$ cat config.mk
export PLATFORM = asap7
export DESIGN_NAME = msg_seq_ctrl_flat
export DESIGN_NICKNAME = d
export VERILOG_FILES = /design/src/rtl/msg_seq_ctrl_if.sv /design/src/rtl/msg_seq_ctrl.sv /design/src/flat_wrapper.sv
export SDC_FILE = /design/constraint.sdc
export NUM_CORES = 1
export LEC_CHECK = 0
export BUFFER_PORTS_ARGS = -buffer_cell BUFx2_ASAP7_75t_R
export CAP_MARGIN = 30
export CORE_UTILIZATION = 54
export CORNER = BC
export CTS_CLUSTER_DIAMETER = 10
export DETAILED_ROUTE_END_ITERATION = 10
export GPL_TIMING_DRIVEN = 0
export HOLD_SLACK_MARGIN = 12.0
export PLACE_DENSITY = 0.78
export SETUP_SLACK_MARGIN = 15.0
export SYNTH_ARGS = -nofsm -noshare
export SYNTH_HDL_FRONTEND = slang
export SYNTH_SLANG_ARGS = --single-unit
$ cat constraint.sdc
# times in ps, capacitances in fF
create_clock -name clk -period 210 [get_ports clk]
set_input_delay 0 -clock clk [delete_from_list [all_inputs] [get_ports clk]]
set_output_delay 0 -clock clk [all_outputs]
set_load 3 [all_outputs]
$ cat src/rtl/msg_seq_ctrl_if.sv
// ---------------------------------------------------------------------------
// msg_seq_ctrl_if
// Bundles every non-clock/reset signal of the message sequencer: the
// host-side buffer write and control port, the mux select/return path and
// the byte-sink valid/ready handshake.
//   slave  modport : the sequencer's view (msg_seq_ctrl)
//   master modport : the surrounding system's view (host, mux, byte sink)
// Signals:
//   wr_en/wr_addr/wr_sel : message buffer write port
//   len/start/abort      : message length, start request, cancel
//   mux_sel/mux_y        : select to the 26-to-1 mux and its data return
//   tx_data/tx_valid/tx_ready : byte sink handshake
//   busy/done/err        : status
// ---------------------------------------------------------------------------
interface msg_seq_ctrl_if #(
    parameter int AW     = 4,
    parameter int SEL_W  = 5,
    parameter int DATA_W = 8
);
    logic              wr_en;
    logic [AW-1:0]     wr_addr;
    logic [SEL_W-1:0]  wr_sel;
    logic [AW:0]       len;
    logic              start;
    logic              abort;
    logic [SEL_W-1:0]  mux_sel;
    logic [DATA_W-1:0] mux_y;
    logic [DATA_W-1:0] tx_data;
    logic              tx_valid;
    logic              tx_ready;
    logic              busy;
    logic              done;
    logic              err;

    modport slave (
        input  wr_en, wr_addr, wr_sel, len, start, abort, mux_y, tx_ready,
        output mux_sel, tx_data, tx_valid, busy, done, err
    );

    modport master (
        output wr_en, wr_addr, wr_sel, len, start, abort, mux_y, tx_ready,
        input  mux_sel, tx_data, tx_valid, busy, done, err
    );
endinterface

$ cat src/rtl/msg_seq_ctrl.sv
// ---------------------------------------------------------------------------
// msg_seq_ctrl
// Steps a 26-to-1 byte mux through a small programmable message of select
// indices and offers each selected byte, registered, to a downstream sink.
// Ports:
//   clk   : system clock, rising edge
//   reset : synchronous, active-high
//   bus   : msg_seq_ctrl_if.slave (buffer write, start/abort/len, mux
//           select/return, tx valid/ready, busy/done/err)
// Per byte: SELECT drives mux_sel for one cycle and captures mux_y into
// tx_data; SEND holds tx_data/tx_valid until the sink accepts.
// ---------------------------------------------------------------------------
module msg_seq_ctrl #(
    parameter int DEPTH    = 16,
    parameter int AW       = 4,
    parameter int SEL_W    = 5,
    parameter int DATA_W   = 8,
    parameter int LAST_SEL = 25
) (
    input  logic          clk,
    input  logic          reset,
    msg_seq_ctrl_if.slave bus
);

    localparam logic [AW:0]      DEPTH_L    = (AW+1)'(DEPTH);
    localparam logic [AW:0]      LEN_ONE    = (AW+1)'(1);
    localparam logic [AW-1:0]    IDX_ZERO   = '0;
    localparam logic [AW-1:0]    IDX_ONE    = AW'(1);
    localparam logic [SEL_W-1:0] LAST_SEL_L = SEL_W'(LAST_SEL);

    typedef enum logic [1:0] {
        S_IDLE,
        S_SELECT,
        S_SEND,
        S_DONE
    } state_t;

    state_t            state_q;
    logic [SEL_W-1:0]  mux_sel_q;
    logic [DATA_W-1:0] tx_data_q;
    logic              tx_valid_q;
    logic              busy_q;
    logic              done_q;
    logic              err_q;
    logic [AW-1:0]     idx_q;
    logic [AW:0]       len_q;

    // Message buffer; contents are deliberately not reset.
    logic [SEL_W-1:0]  buf_q [DEPTH];

    logic              wr_fire;
    logic              wr_bad;
    logic [SEL_W-1:0]  wr_val;
    logic [AW-1:0]     idx_inc;
    logic [AW:0]       last_idx;
    logic              is_last;

    // Host writes land only while idle so a running message never changes.
    assign wr_fire  = bus.wr_en && (state_q == S_IDLE);
    assign wr_bad   = bus.wr_sel > LAST_SEL_L;
    assign wr_val   = wr_bad ? '0 : bus.wr_sel;
    assign idx_inc  = idx_q + IDX_ONE;
    assign last_idx = len_q - LEN_ONE;
    assign is_last  = ({1'b0, idx_q} == last_idx);

    always_ff @(posedge clk) begin
        if (wr_fire) begin
            buf_q[bus.wr_addr] <= wr_val;
        end
    end

    // The buffer read is registered straight into mux_sel_q on the edge that
    // enters SELECT, so mux_sel is stable for all of SELECT and SEND.
    always_ff @(posedge clk) begin
        if (reset) begin
            state_q    <= S_IDLE;
            mux_sel_q  <= '0;
            tx_data_q  <= '0;
            tx_valid_q <= 1'b0;
            busy_q     <= 1'b0;
            done_q     <= 1'b0;
            err_q      <= 1'b0;
            idx_q      <= '0;
            len_q      <= '0;
        end else begin
            done_q <= 1'b0;
            if (wr_fire && wr_bad) begin
                err_q <= 1'b1;
            end

            // abort only matters once a message is running, which is also
            // why start wins when both arrive together in IDLE.
            if (bus.abort && (state_q != S_IDLE)) begin
                state_q    <= S_IDLE;
                tx_valid_q <= 1'b0;
                idx_q      <= '0;
                busy_q     <= 1'b0;
                mux_sel_q  <= '0;
            end else begin
                case (state_q)
                    S_IDLE: begin
                        if (bus.start && (bus.len != '0)) begin
                            len_q     <= (bus.len > DEPTH_L) ? DEPTH_L : bus.len;
                            idx_q     <= '0;
                            mux_sel_q <= buf_q[IDX_ZERO];
                            busy_q    <= 1'b1;
                            state_q   <= S_SELECT;
                        end
                    end
                    S_SELECT: begin
                        tx_data_q  <= bus.mux_y;
                        tx_valid_q <= 1'b1;
                        state_q    <= S_SEND;
                    end
                    S_SEND: begin
                        if (tx_valid_q && bus.tx_ready) begin
                            tx_valid_q <= 1'b0;
                            if (is_last) begin
                                done_q  <= 1'b1;
                                state_q <= S_DONE;
                            end else begin
                                idx_q     <= idx_inc;
                                mux_sel_q <= buf_q[idx_inc];
                                state_q   <= S_SELECT;
                            end
                        end
                    end
                    S_DONE: begin
                        busy_q    <= 1'b0;
                        idx_q     <= '0;
                        mux_sel_q <= '0;
                        state_q   <= S_IDLE;
                    end
                    default: begin
                        state_q <= S_IDLE;
                    end
                endcase
            end
        end
    end

    assign bus.mux_sel  = mux_sel_q;
    assign bus.tx_data  = tx_data_q;
    assign bus.tx_valid = tx_valid_q;
    assign bus.busy     = busy_q;
    assign bus.done     = done_q;
    assign bus.err      = err_q;

endmodule

$ cat src/flat_wrapper.sv
// flat-port wrapper written by rule: the top's interface ports become plain ports
module msg_seq_ctrl_flat 
#(
    parameter int DEPTH    = 16,
    parameter int AW       = 4,
    parameter int SEL_W    = 5,
    parameter int DATA_W   = 8,
    parameter int LAST_SEL = 25
)
  (clk, reset, bus_wr_en, bus_wr_addr, bus_wr_sel, bus_len, bus_start, bus_abort, bus_mux_y, bus_tx_ready, bus_mux_sel, bus_tx_data, bus_tx_valid, bus_busy, bus_done, bus_err);
  msg_seq_ctrl_if #(.AW(AW), .SEL_W(SEL_W), .DATA_W(DATA_W)) bus_i ();
  input  logic clk;
  input  logic reset;
  input wire logic [$bits(bus_i.wr_en)-1:0] bus_wr_en;
  input wire logic [$bits(bus_i.wr_addr)-1:0] bus_wr_addr;
  input wire logic [$bits(bus_i.wr_sel)-1:0] bus_wr_sel;
  input wire logic [$bits(bus_i.len)-1:0] bus_len;
  input wire logic [$bits(bus_i.start)-1:0] bus_start;
  input wire logic [$bits(bus_i.abort)-1:0] bus_abort;
  input wire logic [$bits(bus_i.mux_y)-1:0] bus_mux_y;
  input wire logic [$bits(bus_i.tx_ready)-1:0] bus_tx_ready;
  output wire logic [$bits(bus_i.mux_sel)-1:0] bus_mux_sel;
  output wire logic [$bits(bus_i.tx_data)-1:0] bus_tx_data;
  output wire logic [$bits(bus_i.tx_valid)-1:0] bus_tx_valid;
  output wire logic [$bits(bus_i.busy)-1:0] bus_busy;
  output wire logic [$bits(bus_i.done)-1:0] bus_done;
  output wire logic [$bits(bus_i.err)-1:0] bus_err;
  assign bus_i.wr_en = bus_wr_en;
  assign bus_i.wr_addr = bus_wr_addr;
  assign bus_i.wr_sel = bus_wr_sel;
  assign bus_i.len = bus_len;
  assign bus_i.start = bus_start;
  assign bus_i.abort = bus_abort;
  assign bus_i.mux_y = bus_mux_y;
  assign bus_i.tx_ready = bus_tx_ready;
  assign bus_mux_sel = bus_i.mux_sel;
  assign bus_tx_data = bus_i.tx_data;
  assign bus_tx_valid = bus_i.tx_valid;
  assign bus_busy = bus_i.busy;
  assign bus_done = bus_i.done;
  assign bus_err = bus_i.err;
  msg_seq_ctrl #(.DEPTH(DEPTH), .AW(AW), .SEL_W(SEL_W), .DATA_W(DATA_W), .LAST_SEL(LAST_SEL)) u_core (.clk(clk), .reset(reset), .bus(bus_i));
endmodule
==> impl_metrics.csv, run 1 <==
group,metric,value,unit
outcome,status,"finished with violations",
outcome,violations,"negative setup slack",
clock_network,cts_inserted_buffers,9,
sta,worstMarginPinSlew,62.0,ps
clock_network,max-clock-path-buffers,2,
floorplan,rows,43,
cells_and_area,n_fill_cell,680,
routing,wl_m2,609,um
sta,rsz0062_at_grt,"true",
floorplan,die_w,13.9,um
cells_and_area,final_core_util,68.6,%
setup_path,required,260,ps
pwr,combPwrFrac,31.0,%
cells_and_area,area_growth,23.3,%
hold_path,min-delay-start,"bus_wr_sel[3]",
pwr,seqPwrFrac,50.3,%
logic_synthesis,ys.flop_type,"DFFHQNx1",
cells_and_area,area.sequential,31.5,um2
floorplan,ios,45,
setup_path,reg2reg_depth,7,
setup_path,cp.arrival,260,ps
setup_path,critPathBufInv,1,
clock_network,cts_tree,"built",
logic_synthesis,ys_ff_latch,108,
routing,routed-wl-m4,181,um
cells_and_area,antennaDiodeCount,0,
clock_network,path_clk_slew,24,ps
floorplan,fp.dieH,13.9,um
sta,fmax,4.76,GHz
routing,wl,1710,um
setup_path,rr_endpoint,"u_core.bus.mux_sel[3]",
clock_network,clock-root-buffer,"BUFx4",
setup_path,critPathMaxFanout,6,
pwr,pwr-share-clk,18.6,%
routing,vias_per_cell,6.98,
logic_synthesis,ys_types,35,
grt,grt_util_all_layers,10.8,%
setup_path,r2r-start,"u_core.idx_q[1]",
logic_synthesis,synth_fp_nets,642,
sta,finClkSkew,4.53,ps
clock_network,clock_latency,52,ps
floorplan,die-area,193,um2
pwr,power_leakage,61.6,nW
logic_synthesis,synth.avg_cell_area,0.125,um2
sta,setup_viol,1,
setup_path,cp-start-kind,"flip-flop",
grt,grt_max_degree,18,
routing,dr.pass1.iters,6,
cells_and_area,drive_gt1_share,44.3,%
pwr,switching_share,29.7,%
setup_path,endpoint_kind,"flip-flop",
routing,vias,6048,
grt,grt_pass1_wl,2670,um
logic_synthesis,async_flop_share,0,%
sta,hold_viol,0,
setup_path,crit_type,"flip-flop to flip-flop",
sta,tns,-0.197,ps
hold_path,whs_endpoint,"u_core.buf_q[15][3]",
logic_synthesis,yosysTopAreaCellShare,41.2,%
grt,first_global_vias,5475,
pwr,p_per_area,25600,nW/um2
placement,pre_cts_slack,-8.27,ps
hold_path,hold_depth,6,
sta,timing.final.ws_setup,-0.197,ps
clock_network,htreeDepth,3,
floorplan,fp.coreArea,137,um2
setup_path,critPathTopFamily,"simple AND/OR/NAND/NOR gates",
routing,route.detailed.drc,0,
setup_path,crit_path_frequent_cell,"OA211x2",
setup_path,reg2reg_slack,-0.2,ps
setup_path,slowest_stage,"DFFHQNx1",
placement,place.port_buffers,44,
sta,slew_headroom,80.6,%
setup_path,crit_chain,"BUFx6f, OR3x2, AND2x4, OR3x1, OA211x2, AO221x1, OA211x2",
logic_synthesis,synth_area,76.4,um2
placement,post-dp-hpwl,1130,um
placement,gp_congestion,0.559,
sta,final.min_clock_period,210,ps
routing,routed-wl-m3,884,um
routing,ant_nets,0,
logic_synthesis,synthCells,614,
sta,min_period_over_period,100,%
pwr,ir_worst_vdd,9.58,mV
floorplan,initial_core_util,55.7,%
sta,drv_slew,0,
logic_synthesis,yosysMostFrequentCell,"DFFHQNx1",
routing,wl_per_cell,1.98,um
cells_and_area,layout.nets,804,
pwr,p_int,0.00169,W
logic_synthesis,yosys_warnings,1,
job,maxCapViolCount,0,
routing,drt_first_iter_violations,158,
cells_and_area,multi_input_area,39.6,um2
logic_synthesis,yosys-top-cells-area,"DFFHQNx1 (41%), NAND2x1 (7.7%), AO21x1 (7.1%)",
clock_network,cts.sinks,108,
logic_synthesis,yosysSeqAreaShare,41.2,%
pwr,switching_power,0.000715,W
hold_path,min_path_type,"input port to flip-flop",
setup_path,max_stage_delay,45,ps
logic_synthesis,yosys.area.top_type,"DFFHQNx1",
grt,gr-total-overflow,0,
setup_path,critPathLaunch,"u_core.idx_q[1]",
logic_synthesis,netlist_top_cells_count,"DFFHQNx1 (108), INVx1 (87), NAND2x1 (67)",
cell type report:
type	count	share of cell area, %
plain buffers	35	3.73
clock buffers	13	1.55
clock inverters	3	0.356
inverters	89	4.21
multi-input cells	382	42.0
flip-flops and latches	108	33.5
well taps	86	2.66
repair buffers	151	12.1
per-layer routing:
| metal | GRT usage (%) | vias to the layer above |
|---|---|---|
| M7 | 0 | - |
| M6 | 0 | 0 |
| M5 | 2.05 | 3 |
| M4 | 2.89 | 36 |
| M3 | 23.0 | 370 |
| M2 | 24.2 | 3241 |
| M1 | - | 2398 |
logic make-up after synthesis:
| family | after synthesis | share of synthesized area, % |
|---|---|---|
| AND/OR/NAND/NOR | 191 | 22.4 |
| AO/OA/AOI/OAI | 185 | 26.1 |
| XOR/XNOR | 6 | 1.28 |
| flip-flops | 108 | 41.2 |
| buffers and inverters | 124 | 8.98 |
power groups by stage:
| stage | logic (W) | registers [W] | clock network, W |
|---|---|---|---|
| 5_1_grt | 0.000780 | 0.00122 | 0.000468 |
| 3_3_place_gp | 0.000666 | 0.00123 | 0 |
| 3_5_place_dp | 0.000673 | 0.00123 | 0 |
| 4_1_cts | 0.000725 | 0.00120 | 0.000449 |
| 2_1_floorplan | 0.000589 | 0.00122 | 0 |
| 6_report | 0.000748 | 0.00121 | 0.000449 |
stage by stage:
step                      area [um2]  cells  power (W)  hold slack (ps)
after floorplan                 76.7    614    0.00181             7.48
after global placement          82.4    744    0.00189             22.5
after detailed placement        82.4    744    0.00190             22.6
after CTS                       92.3    860    0.00237             13.0
after global routing            94.2    867    0.00247             12.5
final                           94.2    867    0.00241             14.5
repair_timing:
action                                  4_1_cts  5_1_grt
setup buffers                                 9        4
resized for setup                            13       29
pin swaps                                     1       22
gates cloned                                  0        3
endpoints found under the setup margin       30       35
hold endpoints to repair                    101        0
hold buffers                                 91        0
state kept, by name (all words and copies together), names as in the netlist:
name,count
u_core.bus.busy,1
u_core.buf_q,80
u_core.state_q,2
u_core.bus.mux_sel,5
u_core.len_q,5
u_core.bus.err,1
u_core.bus.done,1
u_core.bus.tx_data,8
u_core.idx_q,4
u_core.bus.tx_valid,1
how the worst max path moves through the flow:
stage / end / slack [ps] / cells after the start
2_1_floorplan: u_core.bus.mux_sel[0] / 9 / 7
3_3_place_gp: u_core.bus.mux_sel[3] / -6 / 7
3_5_place_dp: u_core.bus.mux_sel[3] / -8 / 7
4_1_cts: u_core.bus.mux_sel[1] / 3 / 8
5_1_grt: u_core.bus.mux_sel[3] / -3 / 7
6_report: u_core.bus.mux_sel[3] / -0.2 / 7
layout by cell type, fill, tap and decap left out, types with 18 or more instances in the layout:
cell      instances
DFFHQNx1        106
NAND2x2          21
BUFx2           156
AO21x1           61
OA211x2          35
AND2x2           18
NAND2x1          46
AND3x1           33
INVx1            86
NOR2x1           39
OA21x2           48
worst reg2reg max path: cells and delay by family, from the launching register on:
| kind | cells | stage delay [ps] |
|---|---|---|
| buffers and inverters | 1 | 20 |
| AOI/OAI and AO/OA | 3 | 71 |
| and+or+nand+nor | 3 | 73 |
| DFF | 1 | 45 |
No activity file was read; power rests on OpenSTA's default activity.
==> run 2: changes to the inputs <==
--- a/config.mk
+++ b/config.mk
@@ -7,6 +7,7 @@
 export LEC_CHECK = 0
 export BUFFER_PORTS_ARGS = -buffer_cell BUFx2_ASAP7_75t_R
 export CAP_MARGIN = 30
+export CORE_ASPECT_RATIO = 1.75
 export CORE_UTILIZATION = 54
 export CORNER = BC
 export CTS_CLUSTER_DIAMETER = 10
==> impl_metrics.csv, run 2 (same netlist as run 1, synthesis figures left out) <==
group,metric,value,unit
outcome,status,"finished with violations",
outcome,violations,"negative setup slack",
routing,wl,1770,um
clock_network,htreeDepth,3,
floorplan,die-area,195,um2
sta,finClkSkew,4.66,ps
cells_and_area,largest_reg_flops,80,
sta,min_period_over_period,100,%
sta,slew_headroom,81.2,%
floorplan,die_w,11.0,um
grt,grt_pass1_wl,2830,um
clock_network,cts_inserted_buffers,9,
setup_path,required,261,ps
placement,post-dp-hpwl,1220,um
hold_path,hold_depth,5,
floorplan,initial_core_util,55.4,%
pwr,ir_worst_vdd,6.71,mV
pwr,power,0.00243,W
routing,wl_m2,560,um
cells_and_area,final_cells,895,
routing,vias_per_cell,6.69,
cells_and_area,layout.nets,804,
pwr,p_per_area,25700,nW/um2
hold_path,min_path_type,"input port to flip-flop",
floorplan,fp.dieH,17.7,um
clock_network,clock_latency,52,ps
clock_network,cts.sinks,108,
routing,wl_per_cell,1.98,um
routing,drt_first_iter_violations,151,
sta,hold_viol,0,
floorplan,fp.coreArea,138,um2
cells_and_area,antennaDiodeCount,0,
placement,placed_cells,772,
setup_path,cp.arrival,262,ps
grt,grt_util_all_layers,11.3,%
placement,gp_congestion,0.606,
routing,route.detailed.drc,0,
clock_network,path_clk_slew,23,ps
clock_network,clock-root-buffer,"BUFx4",
setup_path,crit_type,"flip-flop to flip-flop",
cells_and_area,area_growth,23.5,%
placement,place.port_buffers,44,
cells_and_area,final_common_cell,"BUFx2",
grt,grt_max_degree,20,
placement,dpl_cell_area,83.3,um2
sta,setup_viol,2,
routing,dr.pass1.iters,4,
routing,ant_nets,0,
pwr,power_leakage,60.0,nW
sta,drv_slew,0,
setup_path,reg2reg_depth,8,
cells_and_area,drive_gt1_share,42.4,%
cells_and_area,stdcell_area,94.4,um2
sta,worstMarginPinSlew,60.1,ps
floorplan,rows,57,
grt,first_global_vias,5807,
clock_network,max-clock-path-buffers,2,
cells_and_area,n_fill_cell,690,
sta,rsz0062_at_grt,"true",
setup_path,cp-start-kind,"flip-flop",
routing,routed-wl-m4,129,um
clock_network,cts_tree,"built",
sta,timing.final.ws_setup,-0.983,ps
cells_and_area,largest_register,"u_core.buf_q",
grt,gr-total-overflow,0,
routing,vias,5992,
cells_and_area,layout.cells.most_common_list,"BUFx2 (161), DFFHQNx1 (107), INVx1 (86), AO21x1 (61), NAND2x1 (60)",
floorplan,ios,45,
sta,final.min_clock_period,211,ps
job,maxCapViolCount,0,
sta,fmax,4.74,GHz
setup_path,endpoint_kind,"flip-flop",
routing,routed-wl-m3,999,um
setup_path,critPathMaxFanout,10,
run 2: routing by layer:
| layer | track usage (%) | vias up | share of wire (%) |
|---|---|---|---|
| M4 | 2.30 | 52 | 7.3 |
| M2 | 20.8 | 3185 | 32 |
| M6 | 0 | 0 | 0 |
| M5 | 4.14 | 0 | 4.6 |
| M1 | - | 2397 | - |
| M3 | 26.7 | 358 | 56 |
| M7 | 0 | - | 0 |
run 2: critical path, stage by stage, from the launching register on:
cell and delay, ps:
DFFHQNx1 43, BUFx6f 17, INVx3 5, BUFx3 18, OA211x2 30, OR3x1 23, OA211x2 28, AO221x1 23
OA211x2 22
run 2: worst paths after layout:
| check | start | to | slack [ps] |
|---|---|---|---|
| setup / recovery | u_core.idx_q[0] | u_core.bus.mux_sel[3] | -1 |
| hold / removal | bus_start | u_core.state_q[0] | 13 |
| setup reg to reg | u_core.idx_q[0] | u_core.bus.mux_sel[3] | -1 |
| hold reg to reg | u_core.buf_q[9][4] | u_core.buf_q[9][4] | 45 |
run 2: cell type report:
type	instances	area (um2)	share of cell area [%]
sequential	108	31.5	33.4
tap	114	3.32	3.52
clock buffer	10	1.36	1.44
timing repair buffer	151	11.4	12.0
multi-input combinational	382	38.7	41.0
clock inverter	6	0.846	0.896
buffer	35	3.32	3.52
inverter	89	3.95	4.19
run 2: report_power, final:
group	leakage (nW)	switching [W]	internal, W
Clock	1.65	0.000288	0.000192
Sequential	16.7	0.000123	0.00108
Combinational	41.7	0.000315	0.000429
Total	60.0	0.000727	0.00170
run 2: repair_timing:
item                                   4_1_cts  5_1_grt
cloned                                       0        1
hold buffers                                94        0
endpoints found under the hold margin      103        0
setup buffers                                9        3
gates resized for setup                     10        7
setup endpoints to repair                   31       34
pin swaps                                    5        7
run 2: per-stage QoR:
step | hold WS (ps) | setup TNS (ps) | setup slack, ps | util, %
floorplan | 7.48 | 0 | 8.67 | -
CTS | 12.3 | 0 | 1.74 | 67.9
detailed placement | 22.7 | -32.1 | -6.94 | 60.3
finish | 13.1 | -1.58 | -0.983 | 68.4
global route | 13.0 | -7.82 | -3.67 | 68.4
global placement | 22.8 | -19.3 | -5.51 | 60.3
==> run 3: changes to the inputs <==
--- a/config.mk
+++ b/config.mk
@@ -15,6 +15,7 @@
 export GPL_TIMING_DRIVEN = 0
 export HOLD_SLACK_MARGIN = 12.0
 export PLACE_DENSITY = 0.78
+export REMOVE_ABC_BUFFERS = 1
 export SETUP_SLACK_MARGIN = 15.0
 export SYNTH_ARGS = -nofsm -noshare
 export SYNTH_HDL_FRONTEND = slang
==> impl_metrics.csv, run 3 (same netlist as run 1, synthesis figures left out) <==
group,metric,value,unit
clock_network,max-clock-path-buffers,2,
cells_and_area,drive_gt1_share,42.5,%
floorplan,ios,45,
placement,gp_congestion,0.578,
hold_path,min_path_type,"input port to flip-flop",
cells_and_area,final_common_cell,"BUFx2",
setup_path,rr_endpoint,"u_core.bus.mux_sel[2]",
sta,finClkSkew,4.75,ps
clock_network,cts_inserted_buffers,9,
routing,drt_first_iter_violations,145,
routing,ant_nets,0,
clock_network,clock_latency,52,ps
setup_path,reg2reg_depth,7,
cells_and_area,largest_register,"u_core.buf_q",
routing,vias_per_cell,6.86,
cells_and_area,stdcell_area,94.2,um2
routing,route.detailed.drc,0,
clock_network,clock-root-buffer,"BUFx4",
setup_path,cp.arrival,270,ps
grt,first_global_vias,5764,
grt,grt_max_degree,19,
cells_and_area,area_growth,23.3,%
routing,wl,1800,um
sta,timing.final.ws_setup,-7.27,ps
placement,place.port_buffers,44,
cells_and_area,n_fill_cell,635,
floorplan,die-area,195,um2
floorplan,fp.dieH,17.7,um
floorplan,fp.coreArea,138,um2
placement,pre_cts_slack,-68.5,ps
sta,final.min_clock_period,217,ps
sta,timing.hold.ws,12.7,ps
placement,post-dp-hpwl,1080,um
clock_network,htreeDepth,3,
cells_and_area,largest_reg_flops,80,
floorplan,initial_core_util,55.4,%
sta,setup_viol,6,
sta,worstMarginPinSlew,87.2,ps
pwr,p_per_area,26300,nW/um2
job,maxCapViolCount,0,
setup_path,cp-start-kind,"flip-flop",
pwr,power,0.00248,W
setup_path,endpoint_kind,"flip-flop",
outcome,status,"finished with violations",
hold_path,min-delay-start,"bus_wr_addr[2]",
clock_network,path_clk_slew,27,ps
grt,grt_util_all_layers,11.2,%
setup_path,crit_type,"flip-flop to flip-flop",
cells_and_area,antennaDiodeCount,0,
pwr,ir_worst_vdd,6.58,mV
hold_path,whs_endpoint,"u_core.buf_q[1][4]",
sta,fmax,4.60,GHz
sta,rsz0062_at_grt,"true",
setup_path,critPathMaxFanout,7,
routing,dr.pass1.iters,4,
setup_path,r2r-start,"u_core.idx_q[1]",
cells_and_area,final_core_util,68.3,%
sta,drv_slew,0,
placement,dpl_cell_area,80.5,um2
sta,hold_viol,0,
sta,min_period_over_period,103,%
sta,slew_headroom,72.8,%
routing,wl_per_cell,2.04,um
setup_path,reg2reg_slack,-7,ps
clock_network,cts_tree,"built",
clock_network,cts.sinks,108,
pwr,power_leakage,60.8,nW
grt,grt_pass1_wl,2840,um
cells_and_area,layout.nets,795,
hold_path,hold_depth,6,
setup_path,required,263,ps
outcome,violations,"negative setup slack",
floorplan,die_w,11.0,um
routing,vias,6081,
grt,gr-total-overflow,0,
cells_and_area,layout.cells.most_common_list,"BUFx2 (141), DFFHQNx1 (102), INVx1 (87), NAND2x1 (64), AO21x1 (61)",
floorplan,rows,57,
-- run 3: changes by cell type in the layout (fill, tap and decap cells not counted), moves of 5 or more --
cell / delta
DFFHQNx1: -5
BUFx2: -20
OR3x2: +6
BUFx3: +9
-- run 3: metal layers --
layer	global-route usage (%)	vias up	routed length, um
M7	0	-	0
M6	0	0	0
M5	3.19	0	60
M4	1.95	35	134
M3	27.0	354	1030
M2	21.3	3304	578
M1	-	2388	-
-- run 3: final cells by class --
type	count	area, um2	area share, %
Clock buffer	13	2.03	2.15
Timing Repair Buffer	173	13.6	14.5
Tap cell	114	3.32	3.53
Clock inverter	3	0.554	0.588
Inverter	89	3.97	4.21
Sequential cell	108	31.6	33.5
Multi-Input combinational cell	386	39.1	41.5
-- run 3: metrics by stage --
stage | std cells | TNS (ps)
after CTS | 876 | -8.77
after global routing | 886 | -49.2
after floorplan | 579 | -863
after detailed placement | 739 | -1373
after global placement | 737 | -2125
final | 886 | -32.3
-- run 3: how the worst max path moves through the flow --
stage,from,endpoint
5_1_grt,u_core.idx_q[1],u_core.bus.mux_sel[2]
2_1_floorplan,u_core.idx_q[1],u_core.bus.mux_sel[0]
3_5_place_dp,u_core.idx_q[0],u_core.bus.mux_sel[2]
6_report,u_core.idx_q[1],u_core.bus.mux_sel[2]
4_1_cts,u_core.idx_q[1],u_core.bus.mux_sel[0]
3_3_place_gp,u_core.idx_q[1],u_core.idx_q[3]
-- run 3: power breakdown --
part | leakage (nW) | internal, W | total [W] | switching [W]
Sequential | 16.9 | 0.00108 | 0.00120 | 0.000121
Clock | 2.06 | 0.000267 | 0.000549 | 0.000283
Combinational | 41.8 | 0.000419 | 0.000728 | 0.000309
Total | 60.8 | 0.00177 | 0.00248 | 0.000712
-- run 3: critical path, cell delays in order (launching register included) --
cell	delay, ps
DFFHQNx2	61
BUFx3	23
OAI21x1	22
NAND2x2	19
OR3x1	25
AO32x1	24
OR3x1	21
OA211x2	22
-- run 3: what timing repair did --
item                                   4_1_cts  5_1_grt
gates cloned                                 5        1
hold buffers                                95        2
pin swaps                                   12       18
setup endpoints to repair                   84       43
setup buffers                               21        7
endpoints found under the hold margin      108       13
resized for setup                           23        7
